`src/rtl/hd_dma_if.sv`:
```
// Disk and memory bus bundle for hd_dma.
// The master side is the DMA engine; the slave side is the disk/memory pair.
interface hd_dma_if #(
  parameter int DATA_WIDTH = 32
);
  logic [DATA_WIDTH-1:0] hd_address;
  logic [DATA_WIDTH-1:0] hd_input_data;
  logic                  hd_write_flag;
  logic [DATA_WIDTH-1:0] hd_output;
  logic [DATA_WIDTH-1:0] mem_address;
  logic [DATA_WIDTH-1:0] mem_write_data;
  logic                  mem_write_flag;
  logic [DATA_WIDTH-1:0] mem_read_data;

  modport master (
    output hd_address, hd_input_data, hd_write_flag,
    output mem_address, mem_write_data, mem_write_flag,
    input  hd_output, mem_read_data
  );

  modport slave (
    input  hd_address, hd_input_data, hd_write_flag,
    input  mem_address, mem_write_data, mem_write_flag,
    output hd_output, mem_read_data
  );
endinterface

```
`src/rtl/hd_dma.sv`:
```
// Word-by-word DMA between a disk and memory, 3 cycles per word (RD, WAIT, WR).
// Optional running checksum of written words: define HD_DMA_CHECKSUM_EN.
module hd_dma #(
  parameter int DATA_WIDTH = 32,
  parameter int LEN_WIDTH  = 12,
  parameter int DISK_SIZE  = 4096
) (
  input  logic                  clk,
  input  logic                  reset,
  input  logic                  start,
  input  logic                  direction,
  input  logic [DATA_WIDTH-1:0] src_base,
  input  logic [DATA_WIDTH-1:0] dst_base,
  input  logic [LEN_WIDTH-1:0]  length,
  output logic                  busy,
  output logic                  done,
  output logic                  error,
  output logic [DATA_WIDTH-1:0] checksum,
  hd_dma_if.master              bus
);

  localparam logic [2:0] S_IDLE = 3'd0;
  localparam logic [2:0] S_RD   = 3'd1;
  localparam logic [2:0] S_WAIT = 3'd2;
  localparam logic [2:0] S_WR   = 3'd3;
  localparam logic [2:0] S_FIN  = 3'd4;

  localparam logic [DATA_WIDTH:0] DISK_LIMIT = (DATA_WIDTH+1)'(DISK_SIZE);

  logic [2:0]            state;
  logic                  dir_q;
  logic                  err_q;
  logic [DATA_WIDTH-1:0] src_ptr;
  logic [DATA_WIDTH-1:0] dst_ptr;
  logic [LEN_WIDTH-1:0]  count;

  logic [DATA_WIDTH-1:0] disk_base;
  logic [DATA_WIDTH:0]   disk_end;
  logic                  overflow;
  logic [DATA_WIDTH-1:0] wr_data;

  // Bounds check is one bit wider so base + length cannot wrap past the limit.
  always_comb begin
    disk_base = direction ? dst_base : src_base;
    disk_end  = {1'b0, disk_base} + (DATA_WIDTH+1)'(length);
    overflow  = disk_end > DISK_LIMIT;
    wr_data   = dir_q ? bus.mem_read_data : bus.hd_output;
  end

  // NOTE: state registers use non-blocking assignments so every flop samples
  // pre-edge values regardless of statement order.
  always_ff @(posedge clk or posedge reset) begin
    if (reset) begin
      state   <= S_IDLE;
      dir_q   <= 1'b0;
      err_q   <= 1'b0;
      src_ptr <= '0;
      dst_ptr <= '0;
      count   <= '0;
    end else begin
      case (state)
        S_IDLE: begin
          if (start) begin
            dir_q   <= direction;
            src_ptr <= src_base;
            dst_ptr <= dst_base;
            count   <= length;
            err_q   <= overflow;
            state   <= (overflow || length == '0) ? S_FIN : S_RD;
          end
        end
        S_RD:   state <= S_WAIT;
        S_WAIT: state <= S_WR;
        S_WR: begin
          src_ptr <= src_ptr + 1'b1;
          dst_ptr <= dst_ptr + 1'b1;
          count   <= count - 1'b1;
          // count still holds the pre-decrement value here
          state   <= (count == LEN_WIDTH'(1)) ? S_FIN : S_RD;
        end
        S_FIN: begin
          err_q <= 1'b0;
          state <= S_IDLE;
        end
        default: state <= S_IDLE;
      endcase
    end
  end

  // NOTE: every bus output gets a default first, so no path leaves one
  // unassigned and no latch is inferred.
  always_comb begin
    bus.hd_address     = '0;
    bus.hd_input_data  = '0;
    bus.hd_write_flag  = 1'b0;
    bus.mem_address    = '0;
    bus.mem_write_data = '0;
    bus.mem_write_flag = 1'b0;
    if (state == S_RD || state == S_WAIT) begin
      if (dir_q) bus.mem_address = src_ptr;
      else       bus.hd_address  = src_ptr;
    end else if (state == S_WR) begin
      if (dir_q) begin
        bus.hd_address    = dst_ptr;
        bus.hd_input_data = wr_data;
        bus.hd_write_flag = 1'b1;
      end else begin
        bus.mem_address    = dst_ptr;
        bus.mem_write_data = wr_data;
        bus.mem_write_flag = 1'b1;
      end
    end
  end

  assign busy  = (state != S_IDLE);
  assign done  = (state == S_FIN);
  assign error = err_q;

`ifdef HD_DMA_CHECKSUM_EN
  logic [DATA_WIDTH-1:0] sum_q;

  always_ff @(posedge clk or posedge reset) begin
    if (reset) begin
      sum_q <= '0;
    end else if (state == S_IDLE && start) begin
      sum_q <= '0;
    end else if (state == S_WR) begin
      sum_q <= sum_q + wr_data;
    end
  end

  assign checksum = sum_q;
`else
  assign checksum = '0;
`endif

endmodule

```
`src/flat_wrapper.sv`:
```
// flat-port wrapper written by rule: the top's interface ports become plain ports
module hd_dma_flat 
#(
  parameter int DATA_WIDTH = 32,
  parameter int LEN_WIDTH  = 12,
  parameter int DISK_SIZE  = 4096
)
  (clk, reset, start, direction, src_base, dst_base, length, busy, done, error, checksum, bus_hd_address, bus_hd_input_data, bus_hd_write_flag, bus_mem_address, bus_mem_write_data, bus_mem_write_flag, bus_hd_output, bus_mem_read_data);
  hd_dma_if #(.DATA_WIDTH(DATA_WIDTH)) bus_i ();
  input  logic clk;
  input  logic reset;
  input  logic start;
  input  logic direction;
  input  logic [DATA_WIDTH-1:0] src_base;
  input  logic [DATA_WIDTH-1:0] dst_base;
  input  logic [LEN_WIDTH-1:0] length;
  output logic busy;
  output logic done;
  output logic error;
  output logic [DATA_WIDTH-1:0] checksum;
  output wire logic [$bits(bus_i.hd_address)-1:0] bus_hd_address;
  output wire logic [$bits(bus_i.hd_input_data)-1:0] bus_hd_input_data;
  output wire logic [$bits(bus_i.hd_write_flag)-1:0] bus_hd_write_flag;
  output wire logic [$bits(bus_i.mem_address)-1:0] bus_mem_address;
  output wire logic [$bits(bus_i.mem_write_data)-1:0] bus_mem_write_data;
  output wire logic [$bits(bus_i.mem_write_flag)-1:0] bus_mem_write_flag;
  input wire logic [$bits(bus_i.hd_output)-1:0] bus_hd_output;
  input wire logic [$bits(bus_i.mem_read_data)-1:0] bus_mem_read_data;
  assign bus_hd_address = bus_i.hd_address;
  assign bus_hd_input_data = bus_i.hd_input_data;
  assign bus_hd_write_flag = bus_i.hd_write_flag;
  assign bus_mem_address = bus_i.mem_address;
  assign bus_mem_write_data = bus_i.mem_write_data;
  assign bus_mem_write_flag = bus_i.mem_write_flag;
  assign bus_i.hd_output = bus_hd_output;
  assign bus_i.mem_read_data = bus_mem_read_data;
  hd_dma #(.DATA_WIDTH(DATA_WIDTH), .LEN_WIDTH(LEN_WIDTH), .DISK_SIZE(DISK_SIZE)) u_core (.clk(clk), .reset(reset), .start(start), .direction(direction), .src_base(src_base), .dst_base(dst_base), .length(length), .busy(busy), .done(done), .error(error), .checksum(checksum), .bus(bus_i));
endmodule
```
`config.mk`:
```
export PLATFORM = asap7
export DESIGN_NAME = hd_dma_flat
export DESIGN_NICKNAME = d
export VERILOG_FILES = /design/src/rtl/hd_dma_if.sv /design/src/rtl/hd_dma.sv /design/src/flat_wrapper.sv
export SDC_FILE = /design/constraint.sdc
export NUM_CORES = 1
export LEC_CHECK = 0
export BUFFER_PORTS_ARGS = -buffer_cell BUFx2_ASAP7_75t_R
export CAP_MARGIN = 10
export CORE_MARGIN = 2
export CORE_UTILIZATION = 57
export CORNER = BC
export DETAILED_ROUTE_END_ITERATION = 8
export GPL_ROUTABILITY_DRIVEN = 0
export GPL_TIMING_DRIVEN = 0
export PLACE_DENSITY = 0.95
export SLEW_MARGIN = 20
export SYNTH_ARGS = -nofsm -noshare
export SYNTH_HDL_FRONTEND = slang
export SYNTH_SLANG_ARGS = --single-unit
export TNS_END_PERCENT = 30
```
`constraint.sdc`:
```
# times in ps, capacitances in fF
create_clock -name clk -period 530 [get_ports clk]
set_input_delay 0 -clock clk [delete_from_list [all_inputs] [get_ports clk]]
set_output_delay 0 -clock clk [all_outputs]
set_load 0.5 [all_outputs]
```
==> results of run 1 <==
[worst register-to-register path, delay by kind of cell (launching register included)]
family,cells,stage delay (ps)
AND/OR/NAND/NOR,9,312
AO/OA/AOI/OAI,2,34
flip-flops,1,63
[layout make-up]
class                           instances  area share, %
Clock buffer                           12          0.930
Multi-Input combinational cell        711           46.1
Sequential cell                        81           19.0
Buffer                                101           4.70
Timing Repair Buffer                  466           21.4
Inverter                              105           2.85
Tap cell                              104           1.88
Clock inverter                          2         0.0903
Tie cell                              113           3.06
[metal layers]
layer / up-vias / global-route usage [%] / part of all wire, %
M4: 483 / 12.1 / 24
M5: 45 / 7.61 / 8.0
M6: 11 / 0.340 / 0.61
M1: 4712 / - / -
M2: 6745 / 29.5 / 22
M7: - / 0.648 / 0.38
M3: 2282 / 33.7 / 45
[how the worst max path moves through the flow]
stage | to | slack [ps] | start | cells past startpoint
final | u_core.dst_ptr[30] | 109 | u_core.dst_ptr[4] | 11
after global routing | u_core.dst_ptr[30] | 110 | u_core.dst_ptr[4] | 11
after CTS | u_core.src_ptr[29] | 127 | u_core.src_ptr[4] | 13
after detailed placement | u_core.src_ptr[30] | 133 | u_core.src_ptr[4] | 12
after global placement | u_core.src_ptr[30] | 138 | u_core.src_ptr[4] | 12
after floorplan | u_core.src_ptr[30] | 156 | u_core.src_ptr[4] | 12
[power groups by stage]
stage	clock network [mW]	registers (mW)	logic (mW)
after floorplan	0	0.260	0.213
after global placement	0	0.264	0.266
after detailed placement	0	0.265	0.272
after CTS	0.152	0.260	0.309
after global routing	0.160	0.263	0.329
final	0.160	0.263	0.323
[registers in the layout, summed over array words and instances (netlist names)]
| name | cells |
|---|---|
| u_core.count | 12 |
| u_core.dir_q | 1 |
| u_core.dst_ptr | 32 |
| u_core.error | 1 |
| u_core.src_ptr | 32 |
| u_core.state | 3 |
[metrics by stage]
stage | instances | power [mW]
after floorplan | 1111 | 0.473
after global placement | 1489 | 0.530
after detailed placement | 1491 | 0.536
after CTS | 1694 | 0.720
after global routing | 1695 | 0.752
final | 1695 | 0.746
[synthesized netlist by cell type, types with 13 or more instances]
cell	instances
AO21x1	150
AND2x2	128
AO32x1	109
INVx1	105
BUFx2	96
DFFASRHQNx1	81
OR2x2	33
AND3x1	27
AND4x1	27
OR3x1	23
OAI22x1	21
OA21x2	20
NOR2x1	18
XNOR2x2	18
NAND2x1	14
OAI21x1	14
XOR2x2	14
OA211x2	13
[logic make-up after synthesis]
kind of cell             share of synthesized area (%)
AO/OA/AOI/OAI                                     34.7
adder cells (fa/ha/maj)                          0.559
buffers and inverters                             10.4
flip-flops                                        26.2
other                                           0.0745
XOR/XNOR                                          4.37
AND/OR/NAND/NOR                                   23.8
==> impl_metrics.csv, run 1 <==
group,metric,value,unit
run_status,outcome,"complete, but fails checks",
run_status,violations,"hold timing",
cts,cts_resized,0,
power,ir_worst_vdd,0.00203,V
critical_path,required,567,ps
cts,numCtsBuffers,9,
timing,min_period,421,ps
critical_path,worstSetupPathType,"flop to flop",
critical_path,end_kind,"flop",
yosys,synth_cells,1000,
cells_and_area,antenna_cells,0,
critical_path,crit_buf_inv,0,
power,power.share.switching,38.7,%
routing,antenna_left,0,
power,pwr_density_cell,4620,nW/um^2
cells_and_area,final_core_util,80.6,%
global_routing,grt-ovfl-total,0,
cts,cts.htree.levels,3,
cells_and_area,drive_gt1_share,52.6,%
timing,tns,0,ps
floorplan,die_area,337,sq um
timing,finalCritPeriodShare,79.4,%
yosys,yosysSeqAreaShare,26.2,%
critical_path,r2r-start,"u_core.dst_ptr[4]",
critical_path,cp_top_family,"simple AND/OR/NAND/NOR gates",
power,internal_power,458,uW
global_routing,grt_pass1_vias,12843,
floorplan,start_util,58.7,%
cells_and_area,layout_common_cells,"BUFx2, AO21x1, AND2x2",
timing,fmax,2380,MHz
routing,drtIter0Drc,591,
worst_hold_path,hp-class,"primary input to flop",
yosys,ys_ff_latch,81,
yosys,synthTopCellsByArea,"DFFASRHQNx1, AO21x1, AO32x1",
cells_and_area,final_common_cell,"BUFx2",
yosys,synth_ff_type,"DFFASRHQNx1",
worst_hold_path,whs_path_depth,5,
placed_design,dp_hpwl,3.59,mm
cts,ctsLongestPathBuffers,2,
critical_path,r2r_setup_slack,109,ps
routing,vias,14278,
global_routing,grt_usage,16.9,%
critical_path,path_max_fanout,7,
flow_run,max_cap_viol_count,0,
critical_path,crit_slowest_cell,"DFFASRHQNx1",
cells_and_area,multi_input_area,74.4,sq um
yosys,synth_top_area_cell,"DFFASRHQNx1",
floorplan,pin_count,309,
critical_path,cpPeakStageDelay,63,ps
cts,cts_tree,"built",
timing,max_slew_margin,72.8,%
critical_path,path_common_cell,"OR3x1",
yosys,syn_avg_cell_area,0.117,sq um
global_routing,grt_pass1_wl,7.26,mm
cts,cts_sinks,81,
floorplan,fp.dieH,18.4,microns
power,p_leak,94.5,nW
power,seqPwrFrac,35.2,%
floorplan,core-area,200,sq um
timing,final-hold-violation-count,1,
timing,setup_viol,0,
timing,worstMarginPinSlew,87.1,ps
yosys,async_flop_share,100,%
power,p_sw,289,uW
cts,path_clk_slew,22,ps
placed_design,io_buffer_count,274,
critical_path,cp_data_arrival_time,458,ps
cells_and_area,nFillCells,745,
floorplan,die_w,18.4,microns
cells_and_area,final_area,161,sq um
yosys,yosysWarnings,1,
routing,dr.pass1.iters,5,
critical_path,crit_chain,"OR3x1, OR5x1, OR3x1, OR5x1, OR3x1, OR3x1, OR3x1, OR3x1, NOR2x1, AO32x1, AO21x1",
yosys,netlist.area_leader.share,26.2,%
cts,postCtsSetupBuffers,0,
critical_path,reg2reg_depth,11,
worst_hold_path,worstHoldStart,"src_base[19]",
timing,holdWs,-0.880,ps
cts,cts-root-buf,"BUFx4",
routing,wl_m4,1.24,mm
cts,hold_buffers,189,
routing,viasPerCell,8.42,
cells_and_area,area.sequential,30.7,sq um
floorplan,row_count,52,
timing,finClkSkew,4.71,ps
power,p_clk_share,21.5,%
critical_path,start_kind,"flop",
timing,rsz0062_at_grt,"false",
global_routing,grt_max_degree,33,
critical_path,r2r-end,"u_core.dst_ptr[30]",
routing,drc,0,
routing,routedLengthm2,1.09,mm
routing,wl_m3,2.28,mm
worst_hold_path,hold_end,"u_core.src_ptr[19]",
power,pwr-share-comb,43.3,%
cts,clock_latency,50,ps
placed_design,dpl_cell_area,146,sq um
cells_and_area,nets,1732,
placed_design,pre_cts_ws,133,ps
cells_and_area,synthToLayoutAreaGrowth,37.5,%
timing,slew_violations,0,
yosys,synth_area,117,sq um
routing,wl_per_cell,2.98,microns
yosys,ys_types,47,
routing,wirelength,5.05,mm
timing,setup_ws,109,ps
No activity file was read; power rests on OpenSTA's default activity.
==> run 2: changes to the inputs <==
CORE_UTILIZATION = 53   (was 57)
PLACE_DENSITY = 0.91   (was 0.95)
clock period = 435 ps   (was 530 ps; I/O delays follow)
==> impl_metrics.csv, run 2 (synthesis results as in run 1) <==
group,metric,value,unit
routing,wirelength,4.91,mm
timing,finClkSkew,3.65,ps
critical_path,path_common_cell,"OR3x1",
cts,cts.htree.levels,3,
routing,wl_per_cell,2.87,microns
floorplan,fp.dieH,18.9,microns
timing,final-hold-violation-count,0,
floorplan,core-area,216,sq um
critical_path,cp_data_arrival_time,461,ps
timing,max_slew_margin,74.2,%
global_routing,grt_util_m3,31.3,%
critical_path,start_kind,"flop",
timing,worstMarginPinSlew,82.6,ps
global_routing,grt_max_degree,34,
routing,viasPerCell,8.29,
timing,min_period,424,ps
critical_path,crit_chain,"OR3x1, OR5x1, OR3x1, OR5x1, OR3x1, OR3x1, OR3x1, OR3x1, NOR2x1, AO32x1, AO21x1",
cts,cts_sinks,81,
cells_and_area,layout.cells.non_filler,1711,
routing,routedLengthm2,1.15,mm
routing,drtIter0Drc,426,
floorplan,row_count,54,
critical_path,r2r-end,"u_core.dst_ptr[30]",
cells_and_area,final_core_util,75.3,%
routing,dr.pass1.iters,4,
power,power.share.switching,37.4,%
cts,hold_buffers,198,
cells_and_area,final_common_cell,"BUFx2",
flow_run,max_cap_viol_count,0,
cts,postCtsSetupBuffers,0,
cells_and_area,layout_common_cells,"BUFx2, AO21x1, AND2x2",
critical_path,r2r_setup_slack,11,ps
global_routing,grt_pass1_vias,12581,
global_routing,use_m4,10.6,%
critical_path,cp_top_family,"simple AND/OR/NAND/NOR gates",
cts,cts_resized,0,
critical_path,crit_slowest_cell,"DFFASRHQNx1",
routing,wl_m4,1.14,mm
global_routing,grt-ovfl-total,0,
floorplan,pin_count,309,
floorplan,start_util,54.4,%
placed_design,io_buffer_count,274,
worst_hold_path,hp-class,"primary input to asynchronous set/reset pin",
power,pwr-share-comb,43.0,%
routing,antenna_left,0,
critical_path,path_max_fanout,7,
cts,clock_latency,51,ps
timing,rsz0062_at_grt,"false",
global_routing,grt_pass1_wl,7.10,mm
critical_path,end_kind,"flop",
cts,path_clk_slew,19,ps
routing,wl_m3,2.29,mm
cts,cts_tree,"built",
power,internal_power,572,uW
cts,cts-root-buf,"BUFx4",
cells_and_area,antenna_cells,0,
power,seqPwrFrac,34.8,%
power,p_clk_share,22.1,%
global_routing,top_usage_layer,"M3",
timing,holdWs,1.31,ps
cells_and_area,reg_top3,"u_core.dst_ptr x32, u_core.src_ptr x32, u_core.count x12",
critical_path,cpPeakStageDelay,59,ps
critical_path,crit_buf_inv,0,
power,p_sw,343,uW
cells_and_area,final_area,162,sq um
global_routing,grtUsagem2,28.5,%
floorplan,die_area,357,sq um
timing,tns,0,ps
timing,fmax,2360,MHz
global_routing,grt_usage,15.6,%
cells_and_area,drive_gt1_share,53.0,%
placed_design,dpl_cell_area,146,sq um
routing,vias,14176,
cts,numCtsBuffers,9,
routing,drc,0,
cells_and_area,synthToLayoutAreaGrowth,38.4,%
cells_and_area,nets,1742,
placed_design,place_inst,1495,
timing,setup_viol,0,
floorplan,die_w,18.9,microns
run_status,outcome,"complete, no violations",
critical_path,r2r-start,"u_core.dst_ptr[3]",
critical_path,reg2reg_depth,11,
power,ir_worst_vdd,0.00214,V
timing,slew_violations,0,
placed_design,dp_hpwl,3.64,mm
power,pwr_density_cell,5630,nW/um^2
critical_path,worstSetupPathType,"flop to flop",
power,p_leak,95.1,nW
cts,ctsLongestPathBuffers,2,
timing,finalCritPeriodShare,97.5,%
critical_path,required,472,ps
## run 2: cell count changes in the layout (fill, tap and decap cells not counted)
cell / before / now
INVx3: 2 / 1
BUFx2: 560 / 573
BUFx12: 1 / 2
BUFx8: 2 / 1
## run 2: worst max-delay path by stage
stage	start	endpoint	slack [ps]	cells past startpoint
6_report	u_core.dst_ptr[3]	u_core.dst_ptr[30]	11	11
5_1_grt	u_core.dst_ptr[3]	u_core.dst_ptr[30]	14	11
4_1_cts	u_core.dst_ptr[3]	u_core.dst_ptr[30]	34	11
3_5_place_dp	u_core.dst_ptr[3]	u_core.dst_ptr[30]	39	11
3_3_place_gp	u_core.dst_ptr[3]	u_core.dst_ptr[30]	40	11
2_1_floorplan	u_core.src_ptr[4]	u_core.src_ptr[30]	61	12
## run 2: power by group through the flow
stage | registers, mW | logic [mW] | clock network [mW]
after global placement | 0.322 | 0.325 | 0
after floorplan | 0.317 | 0.259 | 0
after CTS | 0.316 | 0.379 | 0.197
after detailed placement | 0.321 | 0.333 | 0
after global routing | 0.320 | 0.402 | 0.206
final | 0.318 | 0.394 | 0.202
## run 2: worst min-delay path, cell delays in order
cell,delay (ps)
BUFx2,11
BUFx2,12
BUFx2,12
BUFx2,13
INVx2,7
BUFx16f,19
## run 2: metal layers
metal / share of wire, % / up-vias
M1: - / 4734
M2: 23 / 6881
M3: 47 / 2103
M4: 23 / 427
M5: 6.4 / 31
M6: 0.29 / 0
M7: 0 / -
## run 2: area by class of cell
type	count	area [sq um]
timing repair buffer	476	35.2
fill	945	53.3
clock inverter	1	0.0729
tap	108	3.15
tie	113	4.94
sequential	81	30.7
clock buffer	15	1.78
inverter	105	4.61
multi-input combinational	711	74.4
buffer	101	7.58
## run 2: through the flow
step           power, mW  setup WS [ps]
2_1_floorplan      0.576           60.7
4_1_cts            0.892           33.6
3_5_place_dp       0.654           39.0
6_report           0.915           10.7
5_1_grt            0.928           14.0
3_3_place_gp       0.647           40.4
==> run 3: changes to the inputs <==
CAP_MARGIN = 20   (was 10)
RECOVER_POWER = 25   (was unset)
==> impl_metrics.csv, run 3 (synthesis results as in run 1) <==
group,metric,value,unit
critical_path,path_common_cell,"OR3x1",
routing,drc,0,
floorplan,core-area,216,sq um
worst_hold_path,whs_path_depth,5,
run_status,outcome,"complete, no violations",
worst_hold_path,hp-class,"primary input to flop",
placed_design,dp_hpwl,3.64,mm
timing,final-hold-violation-count,0,
floorplan,start_util,54.4,%
timing,tns,0,ps
power,pwr_density_cell,5640,nW/um^2
placed_design,io_buffer_count,274,
critical_path,r2r-end,"u_core.dst_ptr[30]",
critical_path,r2r_setup_slack,11,ps
critical_path,crit_chain,"OR3x1, OR5x1, OR3x1, OR5x1, OR3x1, OR3x1, OR3x1, OR3x1, NOR2x1, AO32x1, AO21x1",
cells_and_area,synthToLayoutAreaGrowth,38.0,%
critical_path,worstSetupPathType,"flop to flop",
power,pwr-share-comb,42.9,%
routing,dr.pass1.iters,4,
power,p_leak,94.5,nW
routing,wirelength,4.90,mm
cts,cts_sinks,81,
floorplan,fp.dieH,18.9,microns
floorplan,die_area,357,sq um
cts,postCtsSetupBuffers,0,
timing,fmax,2360,MHz
timing,rsz0062_at_grt,"false",
critical_path,reg2reg_depth,11,
floorplan,die_w,18.9,microns
critical_path,end_kind,"flop",
power,internal_power,570,uW
cts,cts.htree.levels,3,
worst_hold_path,worstHoldStart,"dst_base[14]",
timing,worstMarginPinSlew,117,ps
floorplan,row_count,54,
cells_and_area,final_area,162,sq um
critical_path,required,472,ps
cts,cts-root-buf,"BUFx4",
cts,numCtsBuffers,9,
cells_and_area,reg_top3,"u_core.dst_ptr x32, u_core.src_ptr x32, u_core.count x12",
cells_and_area,nets,1742,
cells_and_area,antenna_cells,0,
timing,finalCritPeriodShare,97.5,%
timing,setup_viol,0,
power,power.share.switching,37.5,%
power,ir_worst_vdd,0.00213,V
placed_design,pre_cts_ws,39.0,ps
power,p_sw,343,uW
cts,clock_latency,50,ps
power,p_clk_share,22.2,%
cells_and_area,final_common_cell,"BUFx2",
critical_path,r2r-start,"u_core.dst_ptr[3]",
timing,setup_ws,10.7,ps
cts,path_clk_slew,19,ps
cells_and_area,layout_common_cells,"BUFx2, AO21x1, AND2x2",
timing,min_period,424,ps
routing,drtIter0Drc,485,
routing,vias,14060,
routing,antenna_left,0,
floorplan,pin_count,309,
cts,ctsLongestPathBuffers,2,
critical_path,path_max_fanout,7,
power,seqPwrFrac,34.9,%
critical_path,start_kind,"flop",
critical_path,cpPeakStageDelay,59,ps
worst_hold_path,hold_end,"u_core.dst_ptr[14]",
routing,wl_per_cell,2.87,microns
timing,max_slew_margin,63.3,%
timing,slew_violations,0,
flow_run,max_cap_viol_count,0,
global_routing,grt-ovfl-total,0,
global_routing,grt_pass1_wl,7.10,mm
placed_design,dpl_cell_area,146,sq um
cts,cts_tree,"built",
timing,finClkSkew,3.63,ps
routing,viasPerCell,8.22,
global_routing,grt_usage,15.6,%
global_routing,grt_pass1_vias,12581,
global_routing,grt_max_degree,34,
cells_and_area,drive_gt1_share,52.9,%
cells_and_area,nFillCells,946,
critical_path,cp_data_arrival_time,461,ps
critical_path,crit_slowest_cell,"DFFASRHQNx1",
[run 3: cell types whose count changed in the layout (fill, tap and decap cells not counted)]
cell / previous run / this run
INVx1: 104 / 105
BUFx2: 573 / 575
INVx2: 1 / 0
BUFx16f: 2 / 0
[run 3: cell type report]
class                   instances  area (sq um)  area share (%)
multi-input cells             711          74.4            46.0
repair buffers                476          34.7            21.4
flip-flops and latches         81          30.7            19.0
plain buffers                 101          7.58            4.68
tie cells                     113          4.94            3.05
inverters                     105          4.59            2.84
well taps                     108          3.15            1.94
clock buffers                  15          1.78            1.10
clock inverters                 1        0.0729          0.0450
[run 3: metrics by stage]
stage               utilization (%)  hold slack [ps]  instances  total power [mW]
finish                         75.1             1.43       1711             0.913
global route                   75.1            0.416       1711             0.926
CTS                            75.2            0.189       1709             0.892
detailed placement             67.7             14.8       1495             0.654
global placement               67.4             16.5       1493             0.647
floorplan                         -             2.40       1111             0.576
[run 3: worst max-delay path by stage]
stage	startpoint	to	slack, ps	cells past startpoint
2_1_floorplan	u_core.src_ptr[4]	u_core.src_ptr[30]	61	12
3_3_place_gp	u_core.dst_ptr[3]	u_core.dst_ptr[30]	40	11
3_5_place_dp	u_core.dst_ptr[3]	u_core.dst_ptr[30]	39	11
4_1_cts	u_core.dst_ptr[3]	u_core.dst_ptr[30]	34	11
5_1_grt	u_core.dst_ptr[3]	u_core.dst_ptr[30]	14	11
6_report	u_core.dst_ptr[3]	u_core.dst_ptr[30]	11	11
[run 3: timing repair]
action                                 in CTS  in global routing
endpoints found under the hold margin     127                  2
hold buffers                              198                  2
resized for setup                           0                  0
[run 3: power by group through the flow]
stage	clock [mW]	combinational (mW)	sequential, mW
global route	0.206	0.400	0.320
CTS	0.197	0.379	0.316
global placement	0	0.325	0.322
detailed placement	0	0.333	0.321
finish	0.203	0.392	0.319
floorplan	0	0.259	0.317
[run 3: per-layer routing]
layer | vias to the layer above | part of all wire (%) | wire [microns] | global-route usage [%]
M1 | 4734 | - | - | -
M2 | 6862 | 24 | 1160 | 28.5
M3 | 2025 | 47 | 2290 | 31.3
M4 | 419 | 23 | 1130 | 10.6
M5 | 20 | 6.3 | 311 | 6.07
M6 | 0 | 0.29 | 14 | 0
M7 | - | 0 | 0 | 0
[run 3: critical path, delay by kind of cell (launching register included)]
family,cells,cell delay (ps)
and+or+nand+nor,9,310
DFF,1,59
AOI/OAI and AO/OA,2,36
